**src/rtl/layer_seq_pkg.sv**
```systemverilog
// ---------------------------------------------------------------------------
// layer_seq_pkg
// Shared definitions for the layer sequencer:
//   - state_e : controller state encoding
//   - BIAS_EN : set when LAYER_SEQ_BIAS_EN is defined at build time
//   - steps_f : MAC steps per neuron (N_IN, or N_IN+1 with the bias input)
// Build option: LAYER_SEQ_BIAS_EN appends a constant-1 bias step per neuron.
// ---------------------------------------------------------------------------
package layer_seq_pkg;

  typedef enum logic [2:0] {
    ST_IDLE  = 3'd0,
    ST_CLEAR = 3'd1,
    ST_MAC   = 3'd2,
    ST_ACT   = 3'd3,
    ST_WRITE = 3'd4,
    ST_DONE  = 3'd5
  } state_e;

`ifdef LAYER_SEQ_BIAS_EN
  localparam bit BIAS_EN = 1'b1;
`else
  localparam bit BIAS_EN = 1'b0;
`endif

  // The bias step uses in_idx = N_IN, which the datapath decodes as 1.0.
  function automatic int steps_f(input int n_in);
    return BIAS_EN ? (n_in + 1) : n_in;
  endfunction

endpackage

```
**src/rtl/layer_seq_addr_gen.sv**
```systemverilog
// ---------------------------------------------------------------------------
// layer_seq_addr_gen
// Input/neuron index counters and weight-address generation.
// Ports:
//   clk, rst      : falling-edge clock, async active-high reset
//   clr_i         : return both counters to 0
//   step_i        : one MAC step completed (advance / wrap in_idx)
//   next_i        : advance to the next neuron (out_idx + 1)
//   in_idx_o      : current input index
//   out_idx_o     : current neuron index
//   w_addr_o      : out_idx*STEPS + in_idx, full AW width
//   last_in_o     : in_idx is the final step of the neuron
//   last_out_o    : out_idx is the final neuron of the layer
// Build option: LAYER_SEQ_BIAS_EN (via layer_seq_pkg::steps_f).
// ---------------------------------------------------------------------------
module layer_seq_addr_gen
  import layer_seq_pkg::*;
#(
  parameter int N_IN  = 2,
  parameter int N_OUT = 2,
  parameter int IW    = $clog2(N_IN + 1),
  parameter int OW    = (N_OUT > 1) ? $clog2(N_OUT) : 1,
  parameter int AW    = $clog2(N_OUT * (N_IN + 1))
) (
  input  logic          clk,
  input  logic          rst,
  input  logic          clr_i,
  input  logic          step_i,
  input  logic          next_i,
  output logic [IW-1:0] in_idx_o,
  output logic [OW-1:0] out_idx_o,
  output logic [AW-1:0] w_addr_o,
  output logic          last_in_o,
  output logic          last_out_o
);

  localparam int STEPS = steps_f(N_IN);

  logic [IW-1:0] in_idx_q, in_idx_d;
  logic [OW-1:0] out_idx_q, out_idx_d;
  logic          last_in, last_out;

  assign last_in  = (in_idx_q == IW'(STEPS - 1));
  assign last_out = (out_idx_q == OW'(N_OUT - 1));

  // Counters stop at their bounds: in_idx wraps to 0 only through the
  // end-of-neuron path, out_idx saturates at N_OUT-1.
  always_comb begin
    in_idx_d  = in_idx_q;
    out_idx_d = out_idx_q;
    if (clr_i) begin
      in_idx_d  = '0;
      out_idx_d = '0;
    end else begin
      if (step_i) begin
        in_idx_d = last_in ? '0 : (in_idx_q + IW'(1));
      end
      if (next_i && !last_out) begin
        out_idx_d = out_idx_q + OW'(1);
      end
    end
  end

  always_ff @(negedge clk or posedge rst) begin
    if (rst) begin
      in_idx_q  <= '0;
      out_idx_q <= '0;
    end else begin
      in_idx_q  <= in_idx_d;
      out_idx_q <= out_idx_d;
    end
  end

  assign in_idx_o   = in_idx_q;
  assign out_idx_o  = out_idx_q;
  assign w_addr_o   = (AW'(out_idx_q) * AW'(STEPS)) + AW'(in_idx_q);
  assign last_in_o  = last_in;
  assign last_out_o = last_out;

endmodule

```
**src/rtl/layer_sequencer.sv**
```systemverilog
// ---------------------------------------------------------------------------
// layer_sequencer
// Schedules one fully-connected layer through a shared MAC unit and a shared
// activation unit: per neuron CLEAR -> MAC x STEPS -> ACT -> WRITE, then DONE.
// State updates on the falling clock edge; reset is async active-high.
//
//   state | meaning
//   IDLE  | waiting for start, all strobes low
//   CLEAR | one-cycle accumulator clear
//   MAC   | mac_req held, one step per mac_ack
//   ACT   | act_req held until act_ack
//   WRITE | one-cycle output write at out_idx
//   DONE  | one-cycle done pulse, counters return to 0
//
// Ports:
//   clk, rst            : clock (falling edge), async active-high reset
//   start               : layer start, sampled in IDLE only
//   busy, done          : layer in progress / layer finished pulse
//   mac_clr, mac_req    : accumulator clear / MAC step request
//   mac_ack             : MAC step complete
//   in_idx, w_addr      : operand index and weight address for the MAC step
//   act_req, act_ack    : activation handshake
//   out_we, out_idx     : output register write enable and neuron index
// Build option: LAYER_SEQ_BIAS_EN adds a bias step (in_idx = N_IN) per neuron.
// ---------------------------------------------------------------------------
module layer_sequencer
  import layer_seq_pkg::*;
#(
  parameter int N_IN  = 2,
  parameter int N_OUT = 2,
  parameter int IW    = $clog2(N_IN + 1),
  parameter int OW    = (N_OUT > 1) ? $clog2(N_OUT) : 1,
  parameter int AW    = $clog2(N_OUT * (N_IN + 1))
) (
  input  logic          clk,
  input  logic          rst,
  input  logic          start,
  output logic          busy,
  output logic          done,
  output logic          mac_clr,
  output logic          mac_req,
  input  logic          mac_ack,
  output logic [IW-1:0] in_idx,
  output logic [AW-1:0] w_addr,
  output logic          act_req,
  input  logic          act_ack,
  output logic          out_we,
  output logic [OW-1:0] out_idx
);

  state_e state_q, state_d;
  logic   last_in, last_out;
  logic   cnt_clr, cnt_step, cnt_next;

  always_ff @(negedge clk or posedge rst) begin
    if (rst) begin
      state_q <= ST_IDLE;
    end else begin
      state_q <= state_d;
    end
  end

  always_comb begin
    state_d = state_q;
    case (state_q)
      ST_IDLE:  if (start) state_d = ST_CLEAR;
      ST_CLEAR: state_d = ST_MAC;
      ST_MAC:   if (mac_ack && last_in) state_d = ST_ACT;
      ST_ACT:   if (act_ack) state_d = ST_WRITE;
      ST_WRITE: state_d = last_out ? ST_DONE : ST_CLEAR;
      ST_DONE:  state_d = ST_IDLE;
      default:  state_d = ST_IDLE;
    endcase
  end

  always_comb begin
    busy     = (state_q != ST_IDLE);
    done     = (state_q == ST_DONE);
    mac_clr  = (state_q == ST_CLEAR);
    mac_req  = (state_q == ST_MAC);
    act_req  = (state_q == ST_ACT);
    out_we   = (state_q == ST_WRITE);
    // Counters are held at 0 in IDLE, so a start always begins at neuron 0.
    cnt_clr  = (state_q == ST_IDLE) || (state_q == ST_DONE);
    cnt_step = (state_q == ST_MAC) && mac_ack;
    cnt_next = (state_q == ST_WRITE) && !last_out;
  end

  layer_seq_addr_gen #(
    .N_IN  (N_IN),
    .N_OUT (N_OUT),
    .IW    (IW),
    .OW    (OW),
    .AW    (AW)
  ) u_addr_gen (
    .clk        (clk),
    .rst        (rst),
    .clr_i      (cnt_clr),
    .step_i     (cnt_step),
    .next_i     (cnt_next),
    .in_idx_o   (in_idx),
    .out_idx_o  (out_idx),
    .w_addr_o   (w_addr),
    .last_in_o  (last_in),
    .last_out_o (last_out)
  );

endmodule

```
**config.mk**
```make
export PLATFORM = asap7
export DESIGN_NAME = layer_sequencer
export DESIGN_NICKNAME = d
export VERILOG_FILES = /design/src/rtl/layer_seq_pkg.sv /design/src/rtl/layer_seq_addr_gen.sv /design/src/rtl/layer_sequencer.sv
export SDC_FILE = /design/constraint.sdc
export NUM_CORES = 1
export LEC_CHECK = 0
export BUFFER_PORTS_ARGS = -buffer_cell BUFx2_ASAP7_75t_R
export CAP_MARGIN = 40
export CORE_AREA = 3 3 7.1 7.3
export CORNER = BC
export DETAILED_ROUTE_END_ITERATION = 6
export DIE_AREA = 0 0 10.1 10.3
export PLACE_DENSITY = 0.61
export SYNTH_ARGS = -nofsm -noshare
export SYNTH_HDL_FRONTEND = slang
export SYNTH_SLANG_ARGS = --single-unit
```
**constraint.sdc**
```tcl
# times in ps, capacitances in fF
create_clock -name clk -period 240 [get_ports clk]
set_input_delay 12 -clock clk [delete_from_list [all_inputs] [get_ports clk]]
set_output_delay 12 -clock clk [all_outputs]
set_load 2 [all_outputs]
```
# Word-level counts from Yosys, hierarchy flattened
# Cells that the tools add are included.
# Widths: inputs -> output; s select.
totals:
  reg_bits: 6
  out_inout_bits: 12
  elab_cells: 36
classes:
  addsub: 3
  eq_ne: 9
  n_mux: 10
  n_reduce_logical: 11
ops:
  columns: ["operator", "n"]
  rows:
  - ["$pmux 3 s5", 1]
  - ["$mux 3", 4]
  - ["$eq 3x2->1 const B", 2]
  - ["$eq 3x3->1 const B", 2]
  - ["$mux 2", 3]
  - ["$logic_and 1x1->1", 4]
  - ["$ne 2x1->1 const B", 2]
  - ["$reduce_bool 2->1", 2]
  - ["$add 2x2->3", 1]
  - ["$eq 3x1->1 const B", 1]
  - ["$logic_not 3->1", 1]
  - ["$reduce_and 3->1", 1]
  - ["$reduce_bool 3->1", 1]
  - ["$add 2x1->2 const B", 1]
  - ["$eq 2x1->1 const B", 1]
  - ["$mux 1", 2]
  - ["$ne 2x2->1 const B", 1]
  - ["$add 1x1->1 const B", 1]
  - ["$logic_not 1->1", 1]
  - ["$logic_or 1x1->1", 1]

# Longest topological paths before layout
# Gate-level depths: netlist of run 1.
depth:
  depth_word: 5
  mapped_depth: 5
  mapped_depth_nobuf: 4

# Hierarchy
# A second synthesis of run 1 with hierarchy kept.
unflattened:
  hier_cells: 51
  hier_area_um2: 6.138
modules_own_cells:
  columns: ["module", "n_inst", "cells_per_inst", "area_per_inst_um2"]
  rows:
  - ["layer_sequencer", 1, 31, 3.660]
  - ["layer_seq_addr_gen", 1, 20, 2.479]

==> impl_metrics.yaml, run 1 <==
timing:
  hold_viol: 0
  slew_viol_final: 0
  hold_slack_ps: 64.62
  setup_viol: 10
  fin_ws_ps: -32.62
  finClkSkew_ps: 2.434
  maxSlewHeadroom: 0.8769
  worst_slew_pin_slew_ps: 39.38
  rsz0062_at_grt: "yes"
grt:
  grt_start_max_net_pins: 9
  grt_pass1_wl_um: 276
  grt_pass1_vias: 618
  track_usage: 0.02188
  overflow: 0
critical_path:
  regToRegSetupSlack_ps: 90
  r2r_start: "u_addr_gen.in_idx_o[0]$_DFFE_NP0P_"
  setup.worst_path.start: "state_q[2]$_DFFE_NP0P_"
  worst-path-max-fanout: 5
  rr_worst_depth: 6
  endpoint: "busy"
  worstSetupPathType: "reg -> out"
  critPathArrivalTime_ps: 261
  r2r_end: "state_q[0]$_DFFE_NP0P_"
  startpoint_type: "register"
  endpoint_kind: "output port"
  required_ps: 228
placement:
  port_buffers: 16
  gp_congestion: 0.4692
  dp_slack_ps: 2.615
  place_hpwl_um: 136.7
drt:
  wl_m3_um: 75
  drt_pre_antenna_iters: 2
  route.detailed.drc: 0
  viasPerCell: 4.877
  vias: 595
  initialDrtViolationCount: 17
  routed_wl_um: 178
  wl_m2_um: 57
  wl_m4_um: 28
  ant_nets: 0
  wl_per_cell_um: 1.459
clock_tree:
  htree_num_levels: 1
  insertion_delay_ps: 34
  clkTransAtPathRegs_ps: 6
  numCtsBuffers: 3
  clock-root-buffer: "BUFx2"
  cts_tree: "done"
  clock_path_buffers: 2
  cts.sinks: 6
pwr:
  finalPower_uw: 345.9
  power.leakage_nw: 6.625
  ir_worst_vdd_uv: 6490
  p_per_area_mw_per_mm2: 32950
floorplanning:
  die_y_um: 10.30
  die_area_um2: 104.0
  core_area_um2: 16.40
  die_w_um: 10.10
  std_cell_rows: 15
  start_util: 0.3707
  ios: 17
logic_synthesis:
  ys_warn_count: 1
  ys_types: 20
  syn_inst: 48
  ys_ff_latch: 6
  yosysSeqAreaShare: 0.3741
  syn-cell-area_um2: 6.080
  avgSynthCellArea_um2: 0.1267
final_layout:
  utilization: 0.6400
  num-nets-final: 99
  n_antenna_cell: 0
  area_growth_pct: 72.66
  drive_above_1_share: 0.5543
outcome:
  failed_checks: "negative setup slack"
  status: "finished with violations"
hold_path:
  hold_path_class: "reg -> reg"
  whs_path_depth: 2
job:
  cap_violations: 0
cell families after synthesis:
| logic type | after synthesis | synth area share |
|---|---|---|
| AO/OA/AOI/OAI | 12 | 0.2158 |
| XOR/XNOR | 1 | 0.02638 |
| buffers and inverters | 13 | 0.1535 |
| flip-flops | 6 | 0.3741 |
| other | 1 | 0.007194 |
| AND/OR/NAND/NOR | 15 | 0.2230 |
layout make-up:
type                    count  area (µm²)
clock buffers               3      0.2187
inverters                   8      0.4957
flip-flops and latches      6       2.274
tie cells                   6      0.2624
clock inverters             6      0.2624
repair buffers             35       3.281
multi-input cells          28       2.829
fillers                   104       5.905
well taps                  30      0.8748
synth_stat cells:
master / n / area, µm²
OAI21x1: 1 / 0.1166
NOR2x1: 3 / 0.2624
NAND2x1: 2 / 0.1750
AND2x2: 2 / 0.1750
AOI211x1: 1 / 0.1750
OA211x2: 3 / 0.3499
AO21x1: 6 / 0.5249
BUFx2: 2 / 0.1458
INVx2: 1 / 0.05832
OR2x2: 1 / 0.08748
BUFx6f: 2 / 0.2916
TIEHIx1: 1 / 0.04374
AND4x1: 3 / 0.3062
AO22x2: 1 / 0.1458
DFFASRHQNx1: 6 / 2.274
INVx1: 6 / 0.2624
INVx5: 1 / 0.1021
XOR2x2: 1 / 0.1604
INVx3: 1 / 0.07290
AND3x1: 4 / 0.3499
through the flow:
step           instances  TNS, ps  area, µm²
2_1_floorplan         53        0      6.299
3_3_place_gp         102        0      8.690
3_5_place_dp         102        0      8.690
4_1_cts              120   -214.4      10.18
5_1_grt              122   -272.7      10.50
6_report             122   -223.6      10.50
layout by cell type, fill, tap and decap left out, drive strengths merged:
cell / n
OA211: 3
XOR2: 1
AND2: 2
TIEHI: 6
OR2: 1
NOR2: 3
OAI21: 1
AO22: 1
INV: 14
AND3: 4
AO21: 6
AOI211: 1
NAND2: 2
DFFASRHQN: 6
AND4: 3
BUF: 38
registers in the layout, indices dropped and copies added (netlist names):
name / cells
u_addr_gen.in_idx_o: 2
state_q: 3
u_addr_gen.last_out_o: 1
repair_timing:
item / 4_1_cts / 5_1_grt
setup endpoints to repair: 12 / 12
setup buffers: 10 / 2
pin swaps: 1 / 0
resized for setup: 12 / 4
hold buffers: 0 / 0
report_power, final:
part           leakage, nW  internal [mW]  switching, mW
clock network        0.228         0.0221         0.0242
registers            0.649         0.0498        0.00984
logic                 5.75          0.138          0.101
total                 6.63          0.210          0.136
critical path, stage by stage (launching register included):
cell and delay, ps:
DFFASRHQNx1 50, BUFx6f 18, AND3x1 17, INVx1 6, BUFx3 14
worst min-delay path by stage:
stage                                                     to  slack, ps                                from
final                     u_addr_gen.in_idx_o[1]$_DFFE_NP0P_         65              state_q[2]$_DFFE_NP0P_
after CTS                 u_addr_gen.in_idx_o[1]$_DFFE_NP0P_         65              state_q[2]$_DFFE_NP0P_
after detailed placement  u_addr_gen.in_idx_o[1]$_DFFE_NP0P_         56  u_addr_gen.in_idx_o[1]$_DFFE_NP0P_
after global placement    u_addr_gen.in_idx_o[1]$_DFFE_NP0P_         56  u_addr_gen.in_idx_o[1]$_DFFE_NP0P_
after global routing                  state_q[1]$_DFFE_NP0P_         67              state_q[0]$_DFFE_NP0P_
after floorplan           u_addr_gen.in_idx_o[1]$_DFFE_NP0P_         46  u_addr_gen.in_idx_o[1]$_DFFE_NP0P_
layer usage:
layer	part of all wire	GRT usage
M7	0	0
M6	0	0
M5	0.090	0.01976
M4	0.16	0.02043
M3	0.42	0.03660
M2	0.32	0.03332
Note: power is estimated with default switching activity, not from simulation.
==> run 2, diff against run 1 <==
Settings changed: PLACE_DENSITY 0.61 to 0.63.
Clock period 240 ps to 220 ps, I/O delays scaled along.
==> run 2 against run 1 <==
The run still ends with negative setup slack unresolved. Hold slack better by 2.9 ps. Critical path depth unchanged. Power increased by 15%. Highest routed layer unchanged. Critical endpoint unchanged. Largest power group unchanged. Count of clock-buffer cells in the layout unchanged. Flip-flop and latch count stayed put. Sequential share of layout area fell by 0.89 points. Via count is 2.2% higher.
==> impl_metrics.yaml, run 2 (synthesis results as in run 1) <==
critical_path:
  r2r_end: "u_addr_gen.in_idx_o[0]$_DFFE_NP0P_"
  endpoint_kind: "output port"
  r2r_start: "state_q[1]$_DFFE_NP0P_"
  endpoint: "busy"
  worstSetupPathType: "reg -> out"
  critPathArrivalTime_ps: 250
  rr_worst_depth: 7
  startpoint_type: "register"
  regToRegSetupSlack_ps: 62
  worst-path-max-fanout: 4
  required_ps: 209
  setup.worst_path.start: "state_q[2]$_DFFE_NP0P_"
timing:
  maxSlewHeadroom: 0.8802
  rsz0062_at_grt: "yes"
  slew_viol_final: 0
  hold_viol: 0
  worst_slew_pin_slew_ps: 38.34
  hold_slack_ps: 67.54
  fin_ws_ps: -41.15
  setup_viol: 12
  finClkSkew_ps: 3.041
drt:
  route.detailed.drc: 0
  initialDrtViolationCount: 11
  viasPerCell: 4.750
  vias: 608
  ant_nets: 0
  drt_pre_antenna_iters: 2
  routed_wl_um: 181
  wl_per_cell_um: 1.414
floorplanning:
  start_util: 0.3707
  ios: 17
  core_area_um2: 16.40
  die_y_um: 10.30
  std_cell_rows: 15
  die_w_um: 10.10
  die_area_um2: 104.0
placement:
  place_hpwl_um: 141.8
  port_buffers: 16
  gp_congestion: 0.4743
final_layout:
  final_cell_mix: "BUFx3, INVx1, BUFx2"
  largest_register: "state_q"
  drive_above_1_share: 0.5714
  utilization: 0.6676
  area_growth_pct: 80.09
  mostFrequentLayoutCell: "BUFx3"
  n_antenna_cell: 0
  num-nets-final: 105
  largest_reg_flops: 3
pwr:
  finalPower_uw: 399.3
  power.leakage_nw: 6.994
  ir_worst_vdd_uv: 7770
  p_per_area_mw_per_mm2: 36460
clock_tree:
  clock_path_buffers: 2
  clock-root-buffer: "BUFx2"
  cts.sinks: 6
  insertion_delay_ps: 35
  numCtsBuffers: 3
  cts_tree: "done"
  clkTransAtPathRegs_ps: 7
  htree_num_levels: 1
hold_path:
  hold_path_class: "reg -> reg"
  min_from: "u_addr_gen.in_idx_o[1]$_DFFE_NP0P_"
outcome:
  failed_checks: "negative setup slack"
  status: "finished with violations"
grt:
  grt_start_max_net_pins: 9
  grt_pass1_wl_um: 278
  grt_pass1_vias: 614
  track_usage: 0.02175
  overflow: 0
job:
  cap_violations: 0
==> run 2: what timing repair did <==
item,CTS,global route
hold buffers,0,0
setup buffers,8,3
setup endpoints to repair,12,12
resized for setup,14,1
pin swaps,1,4
cloned,0,0
==> run 2: layout make-up <==
| class | count | area, µm² |
|---|---|---|
| tap | 30 | 0.8748 |
| tie | 6 | 0.2624 |
| multi-input combinational | 28 | 2.829 |
| clock inverter | 6 | 0.2624 |
| fill | 101 | 5.453 |
| clock buffer | 3 | 0.2187 |
| sequential | 6 | 2.274 |
| inverter | 8 | 0.4811 |
| timing repair buffer | 41 | 3.747 |
==> run 2: worst min-delay path by stage <==
stage	cells after the start	slack, ps	end
after floorplan	1	46	u_addr_gen.in_idx_o[1]$_DFFE_NP0P_
after CTS	3	67	u_addr_gen.in_idx_o[0]$_DFFE_NP0P_
after global placement	2	55	u_addr_gen.in_idx_o[0]$_DFFE_NP0P_
final	3	68	u_addr_gen.in_idx_o[1]$_DFFE_NP0P_
after global routing	3	69	u_addr_gen.in_idx_o[1]$_DFFE_NP0P_
after detailed placement	2	55	u_addr_gen.in_idx_o[0]$_DFFE_NP0P_
==> run 2: per-stage QoR <==
stage / setup WS (ps) / instances / cell area (µm²) / setup TNS [ps]
final: -41.15 / 128 / 10.95 / -316.0
after global routing: -45.21 / 128 / 10.95 / -357.5
after CTS: -40.61 / 125 / 10.63 / -316.1
after detailed placement: -5.443 / 109 / 9.244 / -17.96
after global placement: -6.940 / 109 / 9.244 / -17.07
after floorplan: 1.901 / 53 / 6.313 / 0
==> run 2: layer usage <==
| metal | vias to the layer above | routed length [µm] | global-route usage |
|---|---|---|---|
| M3 | 42 | 84 | 0.03915 |
| M1 | 251 | - | - |
| M7 | - | 0 | 0 |
| M6 | 0 | 0 | 0 |
| M5 | 0 | 15 | 0.01976 |
| M4 | 11 | 26 | 0.01532 |
| M2 | 304 | 55 | 0.03396 |
==> run 2: critical path, cell delays in order, from the launching register on <==
cell and delay (ps):
DFFASRHQNx1 49, BUFx3 19, AND3x1 18, INVx1 6
BUFx3 14
==> run 2: where the power goes <==
| part | switching, mW | internal, mW |
|---|---|---|
| logic | 0.116 | 0.168 |
| clock network | 0.0271 | 0.0242 |
| registers | 0.0103 | 0.0544 |
| total | 0.153 | 0.246 |
==> run 3, diff against run 2 <==
Settings changed: PLACE_DENSITY 0.63 to 0.65.
==> run 3 against run 2 <==
The run still ends with negative setup slack unresolved. Utilization down 1.6 points. Critical path depth unchanged. Non-clock buffer count fell by 3. Via count fell by 3.1%. Combinational power is 5% lower. Count of clock-buffer cells in the layout unchanged. Wire length increased by 0.55%. Final cell count decreased by 2.3%. Sequential share of layout area increased by 0.51 points. Hold slack better by 0.51 ps. First-iteration DRC count shrank 9.1%. Register-to-register slack better by 12 ps.
==> impl_metrics.yaml, run 3 (synthesis results as in run 1) <==
pwr:
  p_int_uw: 235.1
  power_switching_share: 0.3870
  ir_worst_vdd_uv: 7338
  switchingPower_uw: 148.4
  p_clk_frac: 0.133
  finalPower_uw: 383.6
  power.leakage_nw: 6.806
  seq_power_share: 0.169
  p_per_area_mw_per_mm2: 35890
  comb_power_share: 0.698
critical_path:
  worst-path-max-fanout: 4
  endpoint: "busy"
  regToRegSetupSlack_ps: 74
  worstSetupPathType: "reg -> out"
  rr_worst_depth: 5
  critPathArrivalTime_ps: 249
  startpoint_type: "register"
  r2r_start: "u_addr_gen.in_idx_o[1]$_DFFE_NP0P_"
  endpoint_kind: "output port"
  required_ps: 209
  r2r_end: "state_q[0]$_DFFE_NP0P_"
  setup.worst_path.start: "state_q[2]$_DFFE_NP0P_"
final_layout:
  mostFrequentLayoutCell: "BUFx3"
  num-nets-final: 102
  area_growth_pct: 75.77
  largest_reg_flops: 3
  drive_above_1_share: 0.5579
  n_antenna_cell: 0
  largest_register: "state_q"
  final_cells: 125
  final_cell_mix: "BUFx3, INVx1, BUFx2"
placement:
  port_buffers: 16
  dp_slack_ps: -5.230
  placed_cells: 110
  place_hpwl_um: 143.2
  gp_congestion: 0.4812
hold_path:
  hold_path_class: "reg -> reg"
timing:
  setup_viol: 12
  rsz0062_at_grt: "yes"
  hold_viol: 0
  maxSlewHeadroom: 0.8785
  fin_ws_ps: -40.15
  slew_viol_final: 0
  worst_slew_pin_slew_ps: 38.89
  finClkSkew_ps: 2.894
clock_tree:
  hold_buffers: 0
  clock_path_buffers: 2
  insertion_delay_ps: 35
  clkTransAtPathRegs_ps: 6
  cts.sinks: 6
  clock-root-buffer: "BUFx2"
  htree_num_levels: 1
  cts_tree: "done"
  numCtsBuffers: 3
drt:
  route.detailed.drc: 0
  drt_pre_antenna_iters: 2
  vias: 589
  viasPerCell: 4.712
  ant_nets: 0
  initialDrtViolationCount: 10
  routed_wl_um: 182
  wl_per_cell_um: 1.456
grt:
  overflow: 0
  grt_util_m4: 0.01611
  top_usage_layer: "M3"
  use_m2: 0.03229
  grt_start_max_net_pins: 8
  grt_pass1_vias: 619
  m3_usage: 0.03972
  grt_pass1_wl_um: 281
  track_usage: 0.02201
floorplanning:
  ios: 17
  core_area_um2: 16.40
  die_w_um: 10.10
  start_util: 0.3707
  std_cell_rows: 15
  die_y_um: 10.30
  die_area_um2: 104.0
outcome:
  status: "finished with violations"
  failed_checks: "negative setup slack"
job:
  cap_violations: 0
[run 3: cell type report]
class	instances	area, µm²
clock inverter	6	0.2624
tie	6	0.2624
clock buffer	3	0.2187
fill	106	5.715
timing repair buffer	38	3.485
tap	30	0.8748
inverter	8	0.4811
multi-input combinational	28	2.829
sequential	6	2.274
[run 3: through the flow]
| stage | instance area, µm² | hold slack (ps) | setup TNS, ps | util |
|---|---|---|---|---|
| after floorplan | 6.313 | 46.00 | 0 | - |
| after global placement | 9.331 | 56.55 | -13.67 | 0.5689 |
| after detailed placement | 9.331 | 56.68 | -16.30 | 0.5689 |
| after CTS | 10.40 | 67.09 | -315.3 | 0.6338 |
| after global routing | 10.69 | 71.06 | -378.6 | 0.6516 |
| final | 10.69 | 68.05 | -316.3 | 0.6516 |
[run 3: power by group through the flow]
| stage | clock network [mW] | logic (mW) | registers, mW |
|---|---|---|---|
| floorplan | 0.00943 | 0.153 | 0.0642 |
| global placement | 0.00943 | 0.231 | 0.0656 |
| detailed placement | 0.00943 | 0.232 | 0.0658 |
| CTS | 0.0512 | 0.258 | 0.0648 |
| global route | 0.0563 | 0.280 | 0.0658 |
| finish | 0.0510 | 0.268 | 0.0649 |
[run 3: what timing repair did]
action / 4_1_cts / 5_1_grt
setup endpoints to repair: 12 / 12
gates resized for setup: 13 / 2
pin swaps: 3 / 1
setup buffers: 5 / 2
[run 3: worst max-delay path: stages (launching register included)]
cell,delay [ps]
DFFASRHQNx1,48
BUFx3,19
AND3x1,18
INVx1,6
BUFx3,14
[run 3: worst min path at each step]
stage,startpoint,endpoint,slack [ps],depth (start not counted)
after detailed placement,u_addr_gen.in_idx_o[0]$_DFFE_NP0P_,u_addr_gen.in_idx_o[0]$_DFFE_NP0P_,57,2
after floorplan,u_addr_gen.in_idx_o[1]$_DFFE_NP0P_,u_addr_gen.in_idx_o[1]$_DFFE_NP0P_,46,1
after global routing,state_q[0]$_DFFE_NP0P_,state_q[1]$_DFFE_NP0P_,71,2
after global placement,u_addr_gen.in_idx_o[0]$_DFFE_NP0P_,u_addr_gen.in_idx_o[0]$_DFFE_NP0P_,57,2
final,state_q[0]$_DFFE_NP0P_,state_q[1]$_DFFE_NP0P_,68,2
after CTS,u_addr_gen.in_idx_o[0]$_DFFE_NP0P_,u_addr_gen.in_idx_o[0]$_DFFE_NP0P_,67,3
[run 3: routing by layer]
layer,vias to the layer above,routed length [µm]
M1,245,-
M2,296,52
M3,32,88
M4,16,24
M5,0,17
M6,0,0
M7,-,0
